File: src/rtl/rs_pkg.sv
// Shared constants, state encoding and GF(2^3) helpers for the RS encoder.
// Field generated by x^3+x+1; generator g(x)=x^2+6x+3.
package rs_pkg;

  localparam int RS_W = 3;
  localparam int RS_N = 7;
  localparam int RS_K = RS_N - 2;

  localparam logic [RS_W:0] PRIM_POLY = 4'b1011;

  typedef logic [RS_W-1:0] sym_t;

  localparam sym_t G1 = 3'd6;
  localparam sym_t G0 = 3'd3;

  typedef logic [1:0] state_t;

  localparam state_t IDLE   = 2'd0;
  localparam state_t ENCODE = 2'd1;
  localparam state_t DONE   = 2'd2;

  // Shift-and-add multiply; constant operands fold into XOR networks.
  function automatic sym_t gfmul(sym_t a, sym_t b);
    sym_t p;
    sym_t x;
    p = '0;
    x = a;
    for (int i = 0; i < RS_W; i++) begin
      if (b[i])
        p = p ^ x;
      if (x[RS_W-1])
        x = (x << 1) ^ PRIM_POLY[RS_W-1:0];
      else
        x = x << 1;
    end
    return p;
  endfunction

endpackage

File: src/rtl/rs_parity_lfsr.sv
// Two-register parity LFSR dividing by g(x)=x^2+G1*x+G0.
// Exposes the next-state values so the top can capture final parity.
module rs_parity_lfsr
  import rs_pkg::*;
(
  input  logic clk,
  input  logic reset,
  input  logic clear,
  input  logic step,
  input  sym_t symbol,
  output sym_t r1,
  output sym_t r0,
  output sym_t nxt_r1,
  output sym_t nxt_r0
);

  sym_t fb;

  assign fb     = symbol ^ r1;
  assign nxt_r1 = r0 ^ gfmul(fb, G1);
  assign nxt_r0 = gfmul(fb, G0);

  always_ff @(posedge clk) begin
    if (reset || clear) begin
      r1 <= '0;
      r0 <= '0;
    end else if (step) begin
      r1 <= nxt_r1;
      r0 <= nxt_r0;
    end
  end

endmodule

File: src/rtl/rs_encoder.sv
// Systematic RS(7,5) encoder over GF(2^3), one message symbol per clock.
// Optional RS_ENC_ERR_INJECT_EN adds a single-symbol error injector.
module rs_encoder
  import rs_pkg::*;
#(
  parameter int SYMBOL_WIDTH = RS_W,
  parameter int N            = RS_N
) (
  input  logic                           clk,
  input  logic                           reset,
  input  logic                           in_valid,
  output logic                           in_ready,
  input  logic [(N-2)*SYMBOL_WIDTH-1:0]  message,
`ifdef RS_ENC_ERR_INJECT_EN
  input  logic                           inj_en,
  input  logic [$clog2(N)-1:0]           inj_pos,
  input  logic [SYMBOL_WIDTH-1:0]        inj_val,
`endif
  output logic                           out_valid,
  input  logic                           out_ready,
  output logic [N*SYMBOL_WIDTH-1:0]      codeword
);

  localparam int K  = N - 2;
  localparam int CW = $clog2(K);

  state_t                       state;
  logic [CW-1:0]                count;
  logic [K*SYMBOL_WIDTH-1:0]    msg_reg;
  logic [N*SYMBOL_WIDTH-1:0]    inj_mask;
  sym_t                         cur_sym;
  sym_t                         r1;
  sym_t                         r0;
  sym_t                         nxt_r1;
  sym_t                         nxt_r0;
  logic                         accept;

  assign in_ready = (state == IDLE) && !reset;
  assign accept   = in_valid && in_ready;
  assign cur_sym  = msg_reg[count*SYMBOL_WIDTH +: SYMBOL_WIDTH];

`ifdef RS_ENC_ERR_INJECT_EN
  always_comb begin
    inj_mask = '0;
    if (inj_en && (32'(inj_pos) < N))
      inj_mask[inj_pos*SYMBOL_WIDTH +: SYMBOL_WIDTH] = inj_val;
  end
`else
  assign inj_mask = '0;
`endif

  rs_parity_lfsr u_lfsr (
    .clk    (clk),
    .reset  (reset),
    .clear  (accept),
    .step   (state == ENCODE),
    .symbol (cur_sym),
    .r1     (r1),
    .r0     (r0),
    .nxt_r1 (nxt_r1),
    .nxt_r0 (nxt_r0)
  );

  always_ff @(posedge clk) begin
    if (reset) begin
      state     <= IDLE;
      count     <= '0;
      msg_reg   <= '0;
      out_valid <= 1'b0;
      codeword  <= '0;
    end else begin
      unique case (state)
        IDLE: begin
          if (accept) begin
            msg_reg <= message;
            count   <= CW'(K-1);
            state   <= ENCODE;
          end
        end
        ENCODE: begin
          if (count == '0) begin
            codeword  <= {msg_reg, nxt_r1, nxt_r0} ^ inj_mask;
            out_valid <= 1'b1;
            state     <= DONE;
          end else begin
            count <= count - 1'b1;
          end
        end
        DONE: begin
          if (out_ready) begin
            out_valid <= 1'b0;
            state     <= IDLE;
          end
        end
        default: state <= IDLE;
      endcase
    end
  end

endmodule

File: config.mk
export PLATFORM = ihp-sg13g2
export DESIGN_NAME = rs_encoder
export DESIGN_NICKNAME = d
export VERILOG_FILES = /design/src/rtl/rs_pkg.sv /design/src/rtl/rs_parity_lfsr.sv /design/src/rtl/rs_encoder.sv
export SDC_FILE = /design/constraint.sdc
export NUM_CORES = 1
export LEC_CHECK = 0
export ABC_AREA = 1
export BUFFER_PORTS_ARGS = -buffer_cell sg13g2_buf_1
export CAP_MARGIN = 10
export CELL_PAD_IN_SITES_DETAIL_PLACEMENT = 0
export CELL_PAD_IN_SITES_GLOBAL_PLACEMENT = 1
export CORE_ASPECT_RATIO = 0.6
export CORE_MARGIN = 24
export CORE_UTILIZATION = 40
export CTS_BUF_LIST = sg13g2_buf_16
export DETAILED_ROUTE_END_ITERATION = 10
export GPL_TIMING_DRIVEN = 1
export PLACE_DENSITY = 0.78
export SLEW_MARGIN = 20
export SYNTH_ARGS = -nofsm -noshare
export SYNTH_HDL_FRONTEND = slang
export SYNTH_HIERARCHICAL = 1
export SYNTH_SLANG_ARGS = --single-unit
File: constraint.sdc
create_clock -name clk -period 1.56 [get_ports clk]
set_input_delay 0.078 -clock clk [delete_from_list [all_inputs] [get_ports clk]]
set_output_delay 0.078 -clock clk [all_outputs]
set_load 0.02 [all_outputs]
File: ihp-sg13g2_excerpts/config.mk
# From ihp-sg13g2/config.mk (excerpt)
# The design's config.mk overrides what is set with ?=.
export DONT_USE_CELLS += \
sg13g2_lgcp_1 \
sg13g2_sighold \
sg13g2_slgcp_1 \
sg13g2_dfrbp_2
export MIN_ROUTING_LAYER    ?= Metal2
export MAX_ROUTING_LAYER    ?= Metal5
File: ihp-sg13g2_excerpts/tech.lef
# From ihp-sg13g2/lef/sg13g2_tech.lef (excerpt)
LAYER Metal1
  TYPE ROUTING ;
  DIRECTION HORIZONTAL ;
  PITCH 0.42 ;
  WIDTH 0.16 ;
END Metal1
LAYER Metal2
  TYPE ROUTING ;
  DIRECTION VERTICAL ;
  PITCH 0.48 ;
  WIDTH 0.20 ;
END Metal2
LAYER Metal3
  TYPE ROUTING ;
  DIRECTION HORIZONTAL ;
  PITCH 0.42 ;
  WIDTH 0.20 ;
END Metal3
LAYER Metal4
  TYPE ROUTING ;
  DIRECTION VERTICAL ;
  PITCH 0.48 ;
  WIDTH 0.20 ;
END Metal4
LAYER Metal5
  TYPE ROUTING ;
  DIRECTION HORIZONTAL ;
  PITCH 0.42 ;
  WIDTH 0.20 ;
END Metal5
# From ihp-sg13g2/lef/sg13g2_stdcell.lef (excerpt)
SITE CoreSite
  CLASS CORE ;
  SIZE 0.48 BY 3.78 ;
END CoreSite
File: ihp-sg13g2_excerpts/setRC.tcl
# From ihp-sg13g2/setRC.tcl (excerpt)
# Resistance in kohm and capacitance in pF, per um of wire. Final timing uses extracted values instead.
set_layer_rc -layer Metal2 -resistance 2.53519E-03 -capacitance 1.69121E-04
set_layer_rc -layer Metal3 -resistance 1.54329E-03 -capacitance 1.82832E-04
set_layer_rc -layer Metal4 -resistance 6.31424E-04 -capacitance 1.66454E-04
set_layer_rc -layer Metal5 -resistance 6.84051E-04 -capacitance 8.57431E-05
set_wire_rc -signal -resistance 2.07259E-03 -capacitance 1.73072E-04
set_wire_rc -clock -resistance 2.48603E-03 -capacitance 1.44812E-04
File: ihp-sg13g2_excerpts/cells.lib
/* Excerpt of the cell library that the flow read, with its values unchanged. It holds, for a
   selection of cell families, the type with the most total area after synthesis of the first run.
   It also covers part of the worst setup path after synthesis of the first run. Some of that path's
   arcs have their delay table, in full. Everything else is left out. */
/* ihp-sg13g2/lib/sg13g2_stdcell_typ_1p20V_25C.lib */
library (sg13g2_stdcell_typ_1p20V_25C) {
  delay_model : table_lookup;
  capacitive_load_unit (1,pf);
  leakage_power_unit : "1pW";
  time_unit : "1ns";
  voltage_unit : "1V";
  nom_temperature : 25;
  nom_voltage : 1.2;
  operating_conditions (sg13g2_stdcell_typ_1p20V_25C) {
    process : 1;
    temperature : 25;
    voltage : 1.2;
  }
  lu_table_template (TIMING_DELAY_7x7ds1) {
    variable_1 : input_net_transition;
    variable_2 : total_output_net_capacitance;
  }
  cell (sg13g2_a21oi_1) {
    area : 9.072;
    cell_leakage_power : 114.477;
    pin (Y) {
      direction : "output";
      function : "!((A1*A2)+B1)";
    }
    pin (A1) {
      direction : "input";
      capacitance : 0.00301392;
    }
    pin (A2) {
      direction : "input";
      capacitance : 0.00304949;
    }
    pin (B1) {
      direction : "input";
      capacitance : 0.00287829;
    }
  }
  cell (sg13g2_dfrbpq_1) {
    area : 48.9888;
    cell_leakage_power : 510.516;
    pin (Q) {
      direction : "output";
      function : "IQ";
      timing () {
        related_pin : "CLK";
        timing_sense : non_unate;
        timing_type : rising_edge;
        cell_rise (TIMING_DELAY_7x7ds1) {
          index_1 ("0.0186, 0.0966, 0.174, 0.3294, 0.6408, 1.263, 2.5074");
          index_2 ("0.001, 0.0234, 0.039, 0.0648, 0.108, 0.18, 0.3");
          values ( \
            "0.156312, 0.221556, 0.264872, 0.336742, 0.456284, 0.655461, 0.98727", \
            "0.193883, 0.259702, 0.303134, 0.374646, 0.494267, 0.693571, 1.02603", \
            "0.219552, 0.28525, 0.328671, 0.400172, 0.519756, 0.718981, 1.05283", \
            "0.258003, 0.323679, 0.367198, 0.438686, 0.558207, 0.75734, 1.0894", \
            "0.313349, 0.378983, 0.422406, 0.494019, 0.613563, 0.812697, 1.14462", \
            "0.389671, 0.455303, 0.498808, 0.570266, 0.689911, 0.889149, 1.22102", \
            "0.492522, 0.55849, 0.601935, 0.673454, 0.793027, 0.992345, 1.32417" \
          );
        }
      }
    }
    pin (CLK) {
      direction : "input";
      capacitance : 0.00276968;
    }
    pin (D) {
      direction : "input";
      capacitance : 0.00141962;
    }
    pin (RESET_B) {
      direction : "input";
      capacitance : 0.00508666;
    }
    ff (IQ,IQN) {
      clear : "RESET_B'";
      clocked_on : "CLK";
      next_state : "D";
    }
  }
  cell (sg13g2_nor2_2) {
    area : 10.8864;
    pin (Y) {
      direction : "output";
      function : "!(A+B)";
      timing () {
        related_pin : "A";
        timing_sense : negative_unate;
        timing_type : combinational;
        cell_rise (TIMING_DELAY_7x7ds1) {
          index_1 ("0.0186, 0.0966, 0.174, 0.3294, 0.6408, 1.263, 2.5074");
          index_2 ("0.001, 0.0234, 0.039, 0.0648, 0.108, 0.18, 0.3");
          values ( \
            "0.0393946, 0.106203, 0.15156, 0.226241, 0.351065, 0.55913, 0.905332", \
            "0.0627281, 0.136898, 0.183051, 0.258155, 0.383367, 0.591488, 0.938075", \
            "0.0745904, 0.16073, 0.209575, 0.286174, 0.411712, 0.620061, 0.966714", \
            "0.0886413, 0.198483, 0.254663, 0.338018, 0.468399, 0.678387, 1.02547", \
            "0.103554, 0.253653, 0.325128, 0.424193, 0.570256, 0.792368, 1.14477", \
            "0.12346, 0.326083, 0.422011, 0.551189, 0.728166, 0.984079, 1.36435", \
            "0.151259, 0.4223, 0.551574, 0.725507, 0.961217, 1.27751, 1.72753" \
          );
        }
      }
    }
    pin (A) {
      direction : "input";
      capacitance : 0.00580332;
    }
    pin (B) {
      direction : "input";
      capacitance : 0.00560432;
    }
  }
  cell (sg13g2_nor3_2) {
    area : 16.3296;
    cell_leakage_power : 185.71;
    pin (Y) {
      direction : "output";
      function : "!(A+B+C)";
    }
    pin (A) {
      direction : "input";
      capacitance : 0.00575969;
    }
    pin (B) {
      direction : "input";
      capacitance : 0.0057518;
    }
    pin (C) {
      direction : "input";
      capacitance : 0.00557185;
    }
  }
}
==> After elaboration in Yosys (flattened, before gate mapping) <==
Index checks and enable logic that the tools add are counted.
{ "totals": {"latch_bits": 0, "ram_bits": 0, "romBits": 0, "in_bits": 19, "output_inout_bits": 23, "register_bits": 48, "n_memories": 0} }
{ "classes": {"n_addsub": 1, "shifts": 1, "multipliers": 1, "mux": 12, "reduce_logical": 13, "div_mod_pow": 0, "n_bitwise": 6, "n_lt_le_gt_ge": 0, "n_eq_ne": 6} }
{ "op_table": {"columns": ["op", "count"], "rows": [
  ["$shiftx 15x6->3", 1],
  ["$xor 3x3->3", 4],
  ["$mux 2", 5],
  ["$reduce_and 3->1", 3],
  ["$mux 3", 2],
  ["$ne 2x2->1 const B", 3],
  ["$pmux 2 s3", 1],
  ["$pmux 3 s2", 1],
  ["$mul 3x2->5 const B", 1],
  ["$not 2->2", 2],
  ["$reduce_and 2->1", 2],
  ["$reduce_bool 2->1", 2],
  ["$logic_not 3->1", 1],
  ["$sub 3x1->3 const B", 1],
  ["$eq 2x1->1 const B", 1],
  ["$eq 2x2->1 const B", 1],
  ["$logic_and 1x1->1", 2],
  ["$logic_not 2->1", 1],
  ["$mux 1", 2],
  ["$ne 2x1->1 const B", 1],
  ["$pmux 1 s2", 1],
  ["$logic_not 1->1", 1],
  ["$logic_or 1x1->1", 1]
]} }

==> Logic depth before layout (Yosys ltp) <==
Gate-level depths: netlist of the first run.
{ "logic_depth": {"word_depth": 9, "mapped_depth": 15, "mapped_depth_nobuf": 15} }

==> Cells and area by module <==
The synthesis of the first run kept the hierarchy.
{ "by_module_without_submodules": {"columns": ["module", "seq_area_each_um2", "area_per_inst_um2", "n_inst", "cells_per_inst"], "rows": [
  ["rs_encoder", 2057.5, 3806.6, 1, 221],
  ["rs_parity_lfsr", 293.9, 720.3, 1, 50]
]} }

==> Worst setup path after synthesis of the first run <==
OpenSTA, ideal clock, no wires.
{ "synth_timing": {"path_type": "reg-to-reg", "from": "reg count[0]", "to": "reg codeword[5]", "arrival_ps": 1256, "path_slack_ps": 184, "required_time_ps": 1440, "path_stages_with_launch": 16, "synth_period_minus_slack_ps": 1376, "setup_time_ps": 120, "path_cell_list": "dfrbpq_1 buf_1 a21oi_1 o21ai_1 nand2_1 nand2_1 nand2_1 xnor2_1 nand2_1 nand2_2 nand2_2 nand3b_1 nand2_2 inv_1 nor2_2 nor3_2"} }
{ "synth_between": {"word_cells_on_any_way": 9} }
{ "synth_lines": {"columns": ["element", "line", "text"], "rows": [
  ["start, declared", "rs_encoder.sv:28", "logic [CW-1:0] count;"],
  ["start signal, assigned", "rs_encoder.sv:76", "count <= CW'(K-1);"],
  ["start signal, assigned", "rs_encoder.sv:86", "count <= count - 1'b1;"],
  ["$mul 3x2->5", "rs_encoder.sv:40", "assign cur_sym = msg_reg[count*SYMBOL_WIDTH +: SYMBOL_WIDTH];"],
  ["$shiftx 15x6->3", "rs_encoder.sv:40", null],
  ["via cur_sym[1]", "rs_encoder.sv:31", "sym_t cur_sym;"],
  ["$xor 3x3->3", "rs_parity_lfsr.sv:19", "assign fb = symbol ^ r1;"],
  ["$xor 3x3->3", "rs_pkg.sv:30", "p = p ^ x;"],
  ["$xor 3x3->3", "rs_parity_lfsr.sv:20", "assign nxt_r1 = r0 ^ gfmul(fb, G1);"],
  ["via nxt_r1[2]", "rs_encoder.sv:34", "sym_t nxt_r1;"],
  ["end signal, assigned", "rs_encoder.sv:82", "codeword <= {msg_reg, nxt_r1, nxt_r0} ^ inj_mask;"],
  ["end, declared", "rs_encoder.sv:21", "output logic [N*SYMBOL_WIDTH-1:0] codeword"]
]} }
The timed path passes the listed nets, and every way through them passes these cells.
A chain may end at the register's enable or synchronous reset.

==> Worst setup path after layout of the first run <==
{ "layout_timing": {"from": "reg count[0]", "to": "reg codeword[5]"} }
{ "layout_between": {"word_cells_on_any_way": 9} }
{ "layout_lines": {"columns": ["element", "line", "text"], "rows": [
  ["$mul 3x2->5", "rs_encoder.sv:40", null],
  ["$shiftx 15x6->3", "rs_encoder.sv:40", null],
  ["via cur_sym[2]", "rs_encoder.sv:31", null],
  ["$xor 3x3->3", "rs_parity_lfsr.sv:19", null],
  ["$mux 2", "rs_pkg.sv:31", "if (x[RS_W-1])"],
  ["$xor 3x3->3", "rs_pkg.sv:30", null],
  ["$xor 3x3->3", "rs_parity_lfsr.sv:20", null],
  ["via nxt_r1[2]", "rs_encoder.sv:34", null]
]} }
The timed path passes the listed nets, and every way through them passes these cells.

==> Use of the excerpt's cells after synthesis of the first run <==
{ "synth_cell_usage": {"columns": ["cell", "count", "total_area_um2"], "rows": [
  ["dfrbpq_1", 48, 2351.5],
  ["nor3_2", 20, 326.6],
  ["a21oi_1", 34, 308.4],
  ["nor2_2", 22, 239.5],
  ["other types (18)", 147, 1300.9],
  ["all cells", 271, 4526.9]
]} }

==> Worst setup path after synthesis of the first run, arc by arc <==
OpenSTA, ideal clock, no wires.
{ "synth_launch": {"path_type": "reg-to-reg", "launch_clock_arrival_ns": 0.0000} }
{ "synth_arcs": {"columns": ["cell", "pins", "edge_in_out", "in_slew_ns", "fanout", "output_load_pF", "arc_delay_ns"], "rows": [
  ["dfrbpq_1", "CLK -> Q", "rise -> rise", 0.0000, 5, 0.0172, 0.1943],
  ["buf_1", "A -> X", "rise -> rise", 0.0792, 10, 0.0328, 0.1680],
  ["a21oi_1", "A2 -> Y", "rise -> fall", 0.1418, 1, 0.0031, 0.0941],
  ["o21ai_1", "B1 -> Y", "fall -> rise", 0.0530, 1, 0.0029, 0.0441],
  ["nand2_1", "A -> Y", "rise -> fall", 0.0775, 1, 0.0028, 0.0562],
  ["nand2_1", "A -> Y", "fall -> rise", 0.0400, 1, 0.0029, 0.0345],
  ["nand2_1", "A -> Y", "rise -> fall", 0.0347, 2, 0.0101, 0.0747],
  ["xnor2_1", "B -> Y", "fall -> fall", 0.0706, 3, 0.0108, 0.1339],
  ["nand2_1", "B -> Y", "fall -> rise", 0.0853, 2, 0.0086, 0.0752],
  ["nand2_2", "A -> Y", "rise -> fall", 0.0598, 4, 0.0164, 0.0764],
  ["nand2_2", "A -> Y", "fall -> rise", 0.0663, 2, 0.0060, 0.0406],
  ["nand3b_1", "B -> Y", "rise -> fall", 0.0416, 1, 0.0055, 0.0914],
  ["nand2_2", "A -> Y", "fall -> rise", 0.0745, 2, 0.0087, 0.0477],
  ["inv_1", "A -> Y", "rise -> fall", 0.0410, 1, 0.0058, 0.0385],
  ["nor2_2", "A -> Y", "fall -> rise", 0.0286, 1, 0.0057, 0.0567],
  ["nor3_2", "C -> Y", "rise -> fall", 0.0448, 1, 0.0014, 0.0297]
]} }
{ "synth_capture": {"arrival_ns": 1.2561, "required_time_ns": 1.4403, "path_slack_ns": 0.1842} }

==> results of run 1 <==
[timing repair]
action | CTS | global route
setup buffers | 0 | 4
endpoints found under the setup margin | 0 | 7
resized for setup | 0 | 5
[stage by stage]
step / util, % / instance area (sq um) / hold WS (ns)
after global routing: 51.1 / 5570 / 0.124
after CTS: 50.6 / 5520 / 0.106
final: 51.1 / 5570 / 0.114
after global placement: 46.9 / 5110 / 0.280
after floorplan: - / 4860 / 0.214
after detailed placement: 46.9 / 5110 / 0.285
[metal layers]
layer	GRT usage (%)	share of wire [%]	up-vias
Metal1	-	-	1087
Metal2	9.37	45	817
Metal3	9.39	54	6
Metal4	0	0.61	0
Metal5	0	0	-
[synth_stat cells]
| library cell | n | area, sq um |
|---|---|---|
| nor3_2 | 20 | 327 |
| nand2_2 | 5 | 54.4 |
| inv_2 | 1 | 7.26 |
| a21oi_2 | 1 | 14.5 |
| buf_4 | 2 | 29.0 |
| tiehi | 2 | 14.5 |
| nand3b_1 | 2 | 25.4 |
| o21ai_1 | 28 | 254 |
| xnor2_1 | 6 | 87.1 |
| buf_2 | 2 | 18.1 |
| xor2_1 | 3 | 43.5 |
| buf_8 | 5 | 118 |
| nor3_1 | 3 | 27.2 |
| nor2_1 | 25 | 181 |
| buf_1 | 5 | 36.3 |
| nand3_1 | 10 | 90.7 |
| inv_1 | 27 | 147 |
| nand2_1 | 18 | 131 |
| a21oi_1 | 34 | 308 |
| dfrbpq_1 | 48 | 2350 |
| inv_4 | 2 | 21.8 |
| nor2_2 | 22 | 240 |
[cell families (layout without fill, tap and decap cells)]
| kind of cell | Yosys count | in the layout | share of synthesized area (%) |
|---|---|---|---|
| simple gates | 105 | 105 | 23.8 |
| compound gates | 63 | 63 | 12.7 |
| flops | 48 | 48 | 51.9 |
| other cells | 2 | 48 | 0.321 |
| buf+inv | 44 | 104 | 8.34 |
| xor+xnor | 9 | 9 | 2.89 |
[worst max-delay path: stages, from the launching register on]
cell and delay (ns):
dfrbpq_2 0.21, buf_8 0.09, inv_1 0.05, a21oi_1 0.08
o21ai_1 0.06, nand2_1 0.04, nand2_1 0.05, nand2_1 0.07
xor2_1 0.18, nand2_2 0.10, nand2_2 0.06, nand2_1 0.06
nand3_1 0.05, nand2_2 0.07, inv_1 0.05, nor2_2 0.04
nor3_2 0.06
[final timing paths]
kind | from | endpoint | slack (ns) | cells past startpoint
worst max-delay path | count[0] | codeword[5] | 0.13 | 16
worst min-delay path | message[7] | msg_reg[7] | 0.11 | 3
worst max register to register | count[0] | codeword[5] | 0.13 | 16
worst min register to register | msg_reg[6] | codeword[12] | 0.30 | 2
[final cells by class]
type,count,area share [%]
clock buffer,9,7.33
timing repair buffer,65,8.83
tie,48,6.26
inverter,30,3.16
sequential,48,42.3
multi-input combinational,177,32.2
[cells in the final DEF, fill, tap and decap left out, types with 6 or more instances in the layout]
cell,synthesis,final
dfrbpq_1,48,47
xnor2_1,6,6
buf_1,5,62
nand3_1,10,10
nor2_1,25,25
tiehi,2,48
nor3_2,20,20
o21ai_1,28,28
a21oi_1,34,34
buf_16,0,9
nor2_2,22,22
inv_1,27,27
nand2_1,18,16
nand2_2,5,7
[power by group]
part           switching, mW  internal (mW)
clock network          0.356          0.837
registers             0.0324           1.76
logic                  0.210          0.109
total                  0.599           2.71
==> results.ini, run 1 <==
[global_routing]
grt_pass1_wl_microns = 12900
grt-ovfl-total = 0
antenna_found_initial = 0
grt_pass1_vias = 2139
grt_max_degree = 9
grt_use_total_pct = 4.71

[floorplan]
start_util_pct = 41.5
dieWidth_microns = 185
die_h_microns = 130
num_rows = 21
pin_count = 42
nWellTaps = 0
dieArea_sq_um = 24200
coreArea_sq_um = 10900

[finish]
multi_input_area_sq_um = 1790
largest_register_ffs = 21
fin_nets = 398
final_cell_count_no_fill = 377
antenna_cells = 0
nFillCells = 655
drive_gt1_share_pct = 17.5
seqCellArea_sq_um = 2350
area.growth.synth_to_final_pct = 23.0

[synthesis]
yosysSeqAreaShare_pct = 51.9
syn_area_per_cell_sq_um = 16.7
synth.distinct_cells = 22
yosys_warnings = 4
ys_seq_elements = 48
netlist_area_sq_um = 4530
synth_cells = 271

[place]
place.gp.congestion = 0.483
port_buffers = 41
dp_hpwl_microns = 6460
placed_cells = 364
post-place-ws_ns = 0.0762

[drt]
wl_per_cell_microns = 21.3
metal2Wirelength_microns = 3610
wl_metal4_microns = 49
drc = 0
drt-total-wl_microns = 8020
vias = 1910
dr.pass1.iters = 4
viasPerCell = 5.07
drtAntennaViolNets = 0
metal3_length_microns = 4360
drt-initial-drc-count = 88

[timing]
period_minus_slack_ns = 1.43
max_freq_mhz = 699
slew_violations = 0
finalCritPeriodShare_pct = 91.6
drv_fanout = 0
tns_ns = 0
slew_headroom_pct = 88.4
setup_slack_ns = 0.130
rsz0062_at_grt = false
worstMarginPinSlew_ns = 0.292
fin_skew_ns = 0.00232
finalSetupViolCount = 0
hold_viol_final = 0

[clock_network]
htree_levels = 3
cts_root_buf = buf_16
insertion_delay_ns = 0.16
cts_hold_buf = 0
clk_pin_slew_ns = 0.02
clockBufferDepth = 2
numCtsBuffers = 9
cts_tree = built
clock_sinks = 48

[worst_setup_path]
crit_required_ns = 1.59
crit_type = register to register
start_kind = register
critPathArrivalTime_ns = 1.46
path_max_fanout = 8
endpoint_kind = register

[outcome]
status = finished, final reports clean

[power_and_ir_drop]
p_total_mw = 3.31
p_per_area_nw_per_um2 = 594
ir_worst_vdd_v = 0.00376
p_leak_nw = 357

[run]
cap_violations = 0

[hold_path]
hold_path.class = primary input to register

Note: power is estimated with default switching activity, not from simulation.
==> inputs of run 2 (changes only) <==
CORE_ASPECT_RATIO = unset   (was 0.6)
SKIP_CTS_REPAIR_TIMING = 1   (was unset)
==> run 2 against run 1 <==
  * Setup slack improved by 0.035 ns
  * Highest routed layer unchanged
  * Maximum frequency rose by 2.5%
  * Largest cell class unchanged
  * Critical path type unchanged
  * Hold slack improved by 0.00051 ns
  * Flip-flop and latch count did not move
  * Critical endpoint unchanged
==> results.ini, run 2 (synthesis results as in run 1) <==
[outcome]
status = finished, final reports clean  ; unchanged

[place]
post-place-ws_ns = 0.122  ; was 0.0762 ns
dp_hpwl_microns = 6380  ; was 6460 microns
placed_cells = 367  ; was 364
place.gp.congestion = 0.472  ; was 0.483
port_buffers = 41  ; unchanged

[clock_network]
clk_pin_slew_ns = 0.02  ; about the same
numCtsBuffers = 9  ; unchanged
htree_levels = 3  ; unchanged
cts_root_buf = buf_16  ; unchanged
insertion_delay_ns = 0.16  ; about the same
cts_tree = built  ; unchanged
clockBufferDepth = 2  ; unchanged
clock_sinks = 48  ; unchanged

[timing]
worstMarginPinSlew_ns = 0.300  ; was 0.292 ns
rsz0062_at_grt = false  ; unchanged
finalSetupViolCount = 0  ; unchanged
fin_skew_ns = 0.00580  ; was 0.00232 ns
max_freq_mhz = 717  ; was 699 MHz
period_minus_slack_ns = 1.39  ; was 1.43 ns
tns_ns = 0  ; unchanged
finalCritPeriodShare_pct = 89.4  ; was 91.6%
setup_slack_ns = 0.166  ; was 0.130 ns
hold_viol_final = 0  ; unchanged
hold_slack_ns = 0.115  ; was 0.114 ns
slew_headroom_pct = 88.0  ; was 88.4%
drv_fanout = 0  ; unchanged
slew_violations = 0  ; unchanged

[floorplan]
dieWidth_microns = 154  ; was 185 microns
start_util_pct = 41.8  ; was 41.5%
nWellTaps = 0  ; unchanged
dieArea_sq_um = 23800  ; was 24200 sq um
coreArea_sq_um = 10800  ; was 10900 sq um
pin_count = 42  ; unchanged
die_h_microns = 154  ; was 130 microns
num_rows = 27  ; was 21

[finish]
mostFrequentLayoutCell = buf_1  ; unchanged
area.growth.synth_to_final_pct = 22.8  ; was 23.0%
final_cell_count_no_fill = 377  ; unchanged
nFillCells = 639  ; was 655
fin_nets = 398  ; unchanged
layout_common_cells = buf_1 (64), tiehi (48), dfrbpq_1 (47)  ; was buf_1 (62), tiehi (48), dfrbpq_1 (47)
antenna_cells = 0  ; unchanged
drive_gt1_share_pct = 16.4  ; was 17.5%
largest_register_ffs = 21  ; unchanged

[hold_path]
holdPathEnd = msg_reg[10]  ; was msg_reg[7]
hold_path.class = primary input to register  ; unchanged
min-delay-start = message[10]  ; was message[7]
holdPathStages = 3  ; unchanged

[worst_setup_path]
crit-reg2reg-launch = count[1]  ; was count[0]
rr_endpoint = codeword[5]  ; unchanged
reg2reg_depth = 15  ; was 16
startpoint = count[1]  ; was count[0]
endpoint_kind = register  ; unchanged
path_max_fanout = 7  ; was 8
crit_type = register to register  ; unchanged
crit_required_ns = 1.59  ; about the same
start_kind = register  ; unchanged
critPathArrivalTime_ns = 1.43  ; was 1.46 ns
rrSetupSlack_ns = 0.17  ; was 0.13 ns

[drt]
wl_per_cell_microns = 20.7  ; was 21.3 microns
drc = 0  ; unchanged
drtAntennaViolNets = 0  ; unchanged
drt-total-wl_microns = 7790  ; was 8020 microns
dr.pass1.iters = 4  ; unchanged
vias = 1898  ; was 1910
drt-initial-drc-count = 105  ; was 88
viasPerCell = 5.03  ; was 5.07

[power_and_ir_drop]
p_leak_nw = 355  ; was 357 nW
p_per_area_nw_per_um2 = 594  ; about the same
ir_worst_vdd_v = 0.00576  ; was 0.00376 V

[global_routing]
grt_pass1_vias = 2023  ; was 2139
grt_max_degree = 9  ; unchanged
antenna_found_initial = 0  ; unchanged
grt-ovfl-total = 0  ; unchanged
grt_use_total_pct = 4.69  ; was 4.71%
grt_pass1_wl_microns = 12600  ; was 12900 microns

[run]
cap_violations = 0  ; unchanged

## run 2: final cells by class
type | instances | area (sq um) | share of cell area [%]
Clock buffer | 9 | 408 | 7.35
Inverter | 30 | 176 | 3.17
Multi-Input combinational cell | 177 | 1780 | 32.1
Sequential cell | 48 | 2350 | 42.3
Tie cell | 48 | 348 | 6.27
Timing Repair Buffer | 65 | 488 | 8.78
## run 2: how the worst max path moves through the flow
stage | endpoint | slack (ns) | cells after the start
after CTS | codeword[5] | 0.11 | 15
after detailed placement | codeword[5] | 0.12 | 15
after floorplan | codeword[5] | 0.18 | 15
final | codeword[5] | 0.17 | 15
after global placement | codeword[5] | 0.16 | 15
after global routing | codeword[5] | 0.01 | 15
## run 2: per-stage QoR
| step | area, sq um | utilization, % | power [mW] |
|---|---|---|---|
| 2_1_floorplan | 4860 | - | 2.04 |
| 6_report | 5560 | 51.3 | 3.30 |
| 4_1_cts | 5550 | 51.2 | 3.33 |
| 5_1_grt | 5560 | 51.3 | 3.43 |
| 3_5_place_dp | 5140 | 47.5 | 2.12 |
| 3_3_place_gp | 5140 | 47.5 | 2.11 |
## run 2: power by group
group	internal [mW]	switching (mW)
Combinational	0.108	0.202
Sequential	1.76	0.0317
Clock	0.837	0.360
Total	2.71	0.594
## run 2: per-layer routing
metal / global-route usage, % / wire length, microns / share of wire (%) / up-vias
Metal1: - / - / - / 1090
Metal2: 11.7 / 4450 / 57 / 785
Metal3: 7.53 / 3230 / 41 / 23
Metal4: 0 / 105 / 1.3 / 0
Metal5: 0 / 0 / 0 / -
## run 2: critical path, stage by stage, from the launching register on
cell and delay (ns):
dfrbpq_1 0.25, inv_1 0.09, a21oi_1 0.08, o21ai_1 0.05
nand2_1 0.04, nand2_1 0.05, nand2_1 0.07, xnor2_1 0.14
nand2_1 0.12, nand2_2 0.07, nand2_2 0.05, nand3b_1 0.05
nand2_2 0.06, inv_1 0.04, nor2_2 0.04, nor3_2 0.05
